`config.mk`:
```
export PLATFORM = asap7
export DESIGN_NAME = led_stretch_bank
export DESIGN_NICKNAME = d
export VERILOG_FILES = /design/src/rtl/led_stretch_bank.sv
export SDC_FILE = /design/constraint.sdc
export NUM_CORES = 1
export LEC_CHECK = 0
export BUFFER_PORTS_ARGS = -buffer_cell BUFx4_ASAP7_75t_R
export CAP_MARGIN = 25
export CORE_ASPECT_RATIO = 0.6
export CORE_MARGIN = 1.5
export CORE_UTILIZATION = 35
export CORNER = TC
export CTS_BUF_LIST = BUFx8_ASAP7_75t_R BUFx16f_ASAP7_75t_R
export DETAILED_ROUTE_END_ITERATION = 10
export GPL_TIMING_DRIVEN = 0
export PLACE_DENSITY = 0.64
export SYNTH_ARGS = -nofsm -noshare
export SYNTH_HDL_FRONTEND = slang
export SYNTH_SLANG_ARGS = --single-unit
```
`constraint.sdc`:
```
# times in ps, capacitances in fF
create_clock -name CLK -period 725 [get_ports CLK]
set_clock_uncertainty 5 [all_clocks]
set_input_delay 145 -clock CLK [delete_from_list [all_inputs] [get_ports CLK]]
set_output_delay 145 -clock CLK [all_outputs]
set_load 2 [all_outputs]
```
`src/rtl/led_stretch_bank.sv`:
```
// Bank of front-panel LED pulse stretchers with per-channel mode, shared blink
// phase, lamp-test override and active-low registered drives.
module led_stretch_bank #(
    parameter int unsigned NCH         = 8,
    parameter int unsigned CNT_W       = 24,
    parameter int unsigned STRETCH_LEN = 10000000,
    parameter int unsigned PRE_W       = 22,
    parameter int unsigned BLINK_DIV   = 2500000
) (
    input  logic             CLK,
    input  logic             RST,
    input  logic [2*NCH-1:0] MODE,
    input  logic [NCH-1:0]   EVENT,
    input  logic             LAMP_TEST,
    output logic [NCH-1:0]   LED_L,
    output logic [NCH-1:0]   ACTIVE
);

    typedef enum logic [1:0] {
        MODE_OFF     = 2'b00,
        MODE_ON      = 2'b01,
        MODE_STRETCH = 2'b10,
        MODE_BLINK   = 2'b11
    } mode_e;

    localparam logic [CNT_W-1:0] LOAD     = CNT_W'(STRETCH_LEN);
    localparam logic [PRE_W-1:0] PRE_LAST = PRE_W'(BLINK_DIV - 1);

    // Parameter sanity: a bad build stops at elaboration.
    if (NCH < 1) begin : g_bad_nch
        $error("led_stretch_bank: NCH must be >= 1");
    end
    if (STRETCH_LEN < 1 || (CNT_W < 32 && (STRETCH_LEN >> CNT_W) != 0)) begin : g_bad_len
        $error("led_stretch_bank: STRETCH_LEN must be >= 1 and fit in CNT_W bits");
    end
    if (BLINK_DIV < 1 || (PRE_W < 32 && ((BLINK_DIV - 1) >> PRE_W) != 0)) begin : g_bad_div
        $error("led_stretch_bank: BLINK_DIV must be >= 1 and BLINK_DIV-1 fit in PRE_W bits");
    end

    logic [PRE_W-1:0] pre_q, pre_d;
    logic             phase_q, phase_d;
    logic             pre_wrap;
    logic [CNT_W-1:0] cnt_q [NCH];
    logic [CNT_W-1:0] cnt_d [NCH];
    logic [NCH-1:0]   on_c;
    logic [NCH-1:0]   led_l_q, led_l_d;
    logic [NCH-1:0]   active_q, active_d;

    // Shared free-running blink prescaler; phase flips on the wrap edge.
    always_comb begin
        pre_wrap = (pre_q == PRE_LAST);
        pre_d    = pre_wrap ? '0 : pre_q + PRE_W'(1);
        phase_d  = phase_q ^ pre_wrap;
    end

    // Per-channel stretch counter and LED decision from next-state values.
    always_comb begin
        on_c     = '0;
        led_l_d  = '1;
        active_d = '0;
        for (int i = 0; i < NCH; i++) begin
            cnt_d[i] = cnt_q[i];
            if (EVENT[i]) begin
                cnt_d[i] = LOAD;
            end else if (cnt_q[i] != '0) begin
                cnt_d[i] = cnt_q[i] - CNT_W'(1);
            end else begin
                cnt_d[i] = '0;
            end

            case (mode_e'(MODE[2*i +: 2]))
                MODE_OFF:     on_c[i] = 1'b0;
                MODE_ON:      on_c[i] = 1'b1;
                MODE_STRETCH: on_c[i] = (cnt_d[i] != '0);
                MODE_BLINK:   on_c[i] = (cnt_d[i] != '0) && phase_d;
                default:      on_c[i] = 1'b0;
            endcase

            led_l_d[i]  = ~(on_c[i] | LAMP_TEST);
            active_d[i] = (cnt_d[i] != '0);
        end
    end

    always_ff @(posedge CLK) begin
        if (RST) begin
            pre_q    <= '0;
            phase_q  <= 1'b0;
            led_l_q  <= '1;
            active_q <= '0;
            for (int i = 0; i < NCH; i++) begin
                cnt_q[i] <= '0;
            end
        end else begin
            pre_q    <= pre_d;
            phase_q  <= phase_d;
            led_l_q  <= led_l_d;
            active_q <= active_d;
            for (int i = 0; i < NCH; i++) begin
                cnt_q[i] <= cnt_d[i];
            end
        end
    end

    assign LED_L  = led_l_q;
    assign ACTIVE = active_q;

endmodule
```
==> out/metrics.yaml, run 1 <==
grt_pass1_vias: 11000
synth.avg_cell_area_sq_um: 0.135
max_freq_mhz: 2490
finalSetupViolations: 0
drive_gt1_frac: 0.348
netlist_area_sq_um: 183
worst_slack_ps: 323
final_cell_mix: "231 x DFFHQNx1, 149 x AND2x2, 119 x AND3x1"
clock-sinks: 231
dp_worst_setup_slack_ps: 305
drv_slew: 0
drc: 0
crit_family: "simple AND/OR/NAND/NOR gates"
netlist_top_cells_area: "DFFHQNx1 37%, XNOR2x2 8.0%, AND2x2 7.1%, AND3x1 5.7%, AND4x1 5.6%"
core_sq_um: 517
synthesis.instances: 1360
rsz0062_at_grt: "false"
crit_type: "reg2reg"
yosysSeqAreaShare: 0.367
critPathArrivalTime_ps: 465
grt_max_degree: 26
clock_tree.root_cell: "BUFx8"
seq_area_sq_um: 67.4
critPathCapture: "LED_L[3]"
routed_wl_microns: 3580
path_max_fanout: 10
worst_hold_slack_ps: 62.0
nets: 1441
vias_per_cell: 7.78
syn_to_final_growth_pct: 7.75
multi_input_area_sq_um: 108
cts_max_level: 1
die_area_sq_um: 675
finalSetupTns_ps: 0
routabilityCongestion: 0.558
dr.pass1.iters: 4
pwr_density_cell_nw_per_um2: 5000
crit_path_top_delay_cell: "DFFHQNx1"
hold_buffers: 0
status: "finished, final reports clean"
yosysUniqueCellTypes: 35
r2r_end: "LED_L[3]"
async_flop_share: 0
grt_pass1_wl_microns: 5630
initial_core_util: 0.354
cts_setup_buffers: 0
synthesis.nets: 1387
hpwl_microns: 2640
rr_startpoint: "cnt_q[0][72]"
track_usage: 0.0620
num_io_pins: 43
r2r_setup_slack_ps: 323
crit_required_ps: 789
min_period_ps: 402
die_w_microns: 32.5
row_count: 65
clkTransAtPathRegs_ps: 17
r2r_cells: 8
finalCritPeriodShare: 0.554
ant_nets: 0
hold_violations: 0
nFillCells: 2288
io_buffers: 38
crit_path_start_kind: "register"
slew_headroom: 0.728
ys.warnings.count: 1
tightest_slew_ps: 87.1
power_mw: 0.989
fin_util: 0.382
cts_resized: 0
crit_start: "cnt_q[0][72]"
final_common_cell: "DFFHQNx1"
cap_violations: 0
cts_made_buffers: 14
endpoint_kind: "register"
yosysTopAreaCellShare: 0.367
diodes: 0
worstPathCellList: "AND4x1 -> BUFx2 -> AND5x1 -> AND3x1 -> XNOR2x2 -> OA21x2 -> OR5x1 -> NAND3x1"
hp-class: "reg2reg"
cts_buffer_depth: 3
p_leak_nw: 168
max_stage_delay_ps: 71
peakVddDrop_mv: 1.66
worstSkewPairLatency_ps: 84
ys_ff_latch: 231
yosys.area.top_type: "DFFHQNx1"
via_count: 12300
path_depth: 8
synth-main-ff-cell: "DFFHQNx1"
die_height_microns: 20.7
worst-path-buf-inv: 1
wl_per_cell_microns: 2.26
gr-total-overflow: 0
drt_iter0_drc: 213
cts_tree: "done"
-- layout make-up --
class,count,share of cell area
Clock buffer,17,0.0247
Inverter,89,0.0197
Timing Repair Buffer,38,0.0196
Sequential cell,231,0.341
Clock inverter,7,0.00362
Multi-Input combinational cell,988,0.548
Tap cell,163,0.0241
Buffer,52,0.0195
-- tightest hold or removal path, delay by kind of cell (launching register included) --
kind	cells	cell delay, ps
flip-flops	1	54
AO/OA/AOI/OAI	1	10
AND/OR/NAND/NOR	1	17
-- power by group --
group          internal [mW]  switching, mW  total [mW]
clock network          0.146          0.135       0.281
logic                  0.143          0.127       0.270
registers              0.409         0.0289       0.438
total                  0.698          0.291       0.989
-- logic make-up after synthesis --
| family | count (synthesis) | synth area share |
|---|---|---|
| simple gates | 633 | 0.334 |
| compound gates | 231 | 0.148 |
| flops | 231 | 0.367 |
| buf+inv | 141 | 0.0422 |
| xor+xnor | 124 | 0.109 |
-- metrics by stage --
stage | cell area (sq um) | instances
after detailed placement | 192 | 1561
final | 198 | 1585
after CTS | 198 | 1585
after floorplan | 183 | 1360
after global routing | 198 | 1585
after global placement | 192 | 1561
-- metal layers --
layer	wire length (microns)	vias up	track usage
M3	1480	547	0.105
M2	1740	6818	0.176
M4	288	71	0.0124
M1	-	4896	-
M6	0	0	0
M7	0	-	0
M5	79	0	0.00967
-- flip-flops by register name, indices dropped and copies added, names as in the netlist --
register,flops
LED_L,8
cnt_q,192
phase_q,1
pre_q,22
ACTIVE,8
-- synth_stat cells, types with 18 or more instances --
library cell  count
OA21x2           57
BUFx2            48
AND3x1          119
DFFHQNx1        231
AO21x1           64
AND2x2          149
XNOR2x2          91
OR2x2            18
AOI21x1          45
XOR2x2           32
INVx1            89
NAND3x1          21
OR3x1            23
NAND2x1          54
AND4x1          100
AND5x1           43
NOR2x1           71
-- worst min-delay path by stage --
| stage | end | slack (ps) | cells after the start | startpoint |
|---|---|---|---|---|
| after floorplan | pre_q[4] | 59 | 2 | pre_q[4] |
| after global placement | pre_q[4] | 60 | 2 | pre_q[4] |
| after detailed placement | pre_q[4] | 63 | 2 | pre_q[4] |
| after CTS | pre_q[4] | 63 | 2 | pre_q[4] |
| after global routing | pre_q[4] | 65 | 2 | pre_q[4] |
| final | pre_q[4] | 62 | 2 | pre_q[4] |
Note: power is estimated with default switching activity, not from simulation.
==> run 2, diff against run 1 <==
PLACE_DENSITY = 0.66   (was 0.64)
clock period = 345 ps   (was 725 ps; I/O delays follow)
==> run 2 against run 1 <==
  * First-iteration DRC count rose by 18%
  * Clock power rose by 110%
  * Via count rose by 9.4%
  * Wire length rose by 10%
  * Sequential cell count did not move
  * Sequential power rose by 110%
  * Clock-buffer cell count did not move
  * Utilization rose by 4.5 points
  * Total power rose by 120%
  * Maximum frequency rose by 13%
  * Worst hold slack got worse by 49 ps
  * The flow now finishes with violations (negative setup slack)
==> out/metrics.yaml, run 2 (synthesized netlist as in run 1, its figures left out) <==
status: "finished with violations"
violations: "negative setup slack"
dr.pass1.iters: 4
via_count: 13500
ant_nets: 0
diodes: 0
largest_registers: "cnt_q: 192 flops, pre_q: 22 flops"
final_area_sq_um: 221
rsz0062_at_grt: "true"
p_sw_frac: 0.294
pwr-share-comb: 0.325
largest_reg_flops: 192
p_leak_nw: 205
routabilityCongestion: 0.564
p_sw_mw: 0.648
cts_buffer_depth: 3
grt_pass1_wl_microns: 6030
vias_per_cell: 7.53
nets: 1647
routed_wl_microns: 3950
worst_hold_slack_ps: 13.3
grt_max_degree: 25
power_frac_seq: 0.408
final_common_cell: "DFFHQNx1"
max_freq_mhz: 2820
crit_required_ps: 407
p_clk_frac: 0.266
drc: 0
wl_m3_microns: 1680
finalCritPeriodShare: 1.03
drv_slew: 0
worst_slack_ps: -10.1
cts_made_buffers: 14
wl_per_cell_microns: 2.20
path_max_fanout: 3
grt_pass1_vias: 11900
gr-total-overflow: 0
holdPathEnd: "cnt_q[1][10]"
drive_gt1_frac: 0.468
cts_max_level: 1
slew_headroom: 0.745
holdCritStartpoint: "EVENT[4]"
cap_violations: 0
min_period_ps: 355
drt_iter0_drc: 251
wl_m2_microns: 1800
initial_core_util: 0.354
finalSetupViolations: 2
endpoint_kind: "register"
row_count: 65
track_usage: 0.0665
worstSkewPairLatency_ps: 82
hpwl_microns: 2650
stdcell_count: 1791
min_path_cells: 3
power_mw: 2.21
cts_tree: "done"
fin_util: 0.427
die_w_microns: 32.5
r2r_cells: 8
syn_to_final_growth_pct: 20.6
die_area_sq_um: 675
num_io_pins: 43
hp-class: "in2reg"
finalSetupTns_ps: -11.6
rr_startpoint: "cnt_q[0][72]"
crit_type: "reg2reg"
placed_area_sq_um: 195
crit_path_start_kind: "register"
dp_worst_setup_slack_ps: -36.8
clkTransAtPathRegs_ps: 18
io_buffers: 38
tightest_slew_ps: 81.7
critPathArrivalTime_ps: 417
hold_buffers: 0
core_sq_um: 517
clock-sinks: 231
hold_violations: 0
die_height_microns: 20.7
r2r_end: "LED_L[3]"
regMostFlops: "cnt_q"
nFillCells: 2352
pwr_density_cell_nw_per_um2: 9990
dp.cells: 1561
clock_tree.root_cell: "BUFx8"
peakVddDrop_mv: 4.54
final_cell_mix: "227 x DFFHQNx1, 210 x BUFx3, 147 x AND2x2"
r2r_setup_slack_ps: -10
wl_m4_microns: 399
p_int_mw: 1.56
[run 2: cell types whose count changed in the layout (fill, tap and decap cells not counted), sizes merged]
| cell | before | now |
|---|---|---|
| BUF | 107 | 312 |
| CKINVDC | 1 | 0 |
| INV | 95 | 96 |
| XOR2 | 32 | 33 |
[run 2: worst max-delay path, stage by stage, from the launching register on]
cell and delay (ps):
DFFHQNx1 58, AND4x2 43, BUFx6f 21, AND4x1 31, XNOR2x2 38, OA21x2 25, OR5x1 54, OR5x1 46
NAND3x1 18
[run 2: area by class of cell]
| type | instances | area, sq um | area share |
|---|---|---|---|
| flip-flops and latches | 231 | 67.4 | 0.305 |
| multi-input cells | 989 | 113 | 0.511 |
| clock buffers | 17 | 4.87 | 0.0220 |
| well taps | 163 | 4.75 | 0.0215 |
| clock inverters | 7 | 0.437 | 0.00198 |
| repair buffers | 245 | 22.2 | 0.100 |
| inverters | 89 | 3.89 | 0.0176 |
| plain buffers | 50 | 4.59 | 0.0208 |
[run 2: what timing repair did]
action                                  4_1_cts  5_1_grt
resized for setup                            42       22
pin swaps                                    29       33
endpoints found under the setup margin       31       23
cloned                                        1        2
setup buffers                               143       62
hold endpoints to repair                      0        0
[run 2: how the worst max path moves through the flow]
stage,start,endpoint,cells past startpoint
3_5_place_dp,cnt_q[0][76],LED_L[3],8
5_1_grt,cnt_q[0][72],LED_L[3],8
4_1_cts,cnt_q[0][72],LED_L[3],8
3_3_place_gp,cnt_q[0][72],LED_L[3],8
2_1_floorplan,pre_q[1],pre_q[21],8
6_report,cnt_q[0][72],LED_L[3],8
[run 2: metal layers]
metal | vias to the layer above | share of wire | track usage
M7 | - | 0 | 0
M6 | 0 | 0 | 0
M5 | 2 | 0.017 | 0.00843
M4 | 66 | 0.10 | 0.0179
M3 | 712 | 0.43 | 0.116
M2 | 7404 | 0.46 | 0.182
M1 | 5306 | - | -
[run 2: power groups by stage]
stage | clock network, mW | registers (mW) | logic (mW)
2_1_floorplan | 0 | 0.938 | 0.513
3_3_place_gp | 0 | 0.946 | 0.574
3_5_place_dp | 0 | 0.947 | 0.577
4_1_cts | 0.598 | 0.902 | 0.677
5_1_grt | 0.618 | 0.902 | 0.745
6_report | 0.588 | 0.901 | 0.719
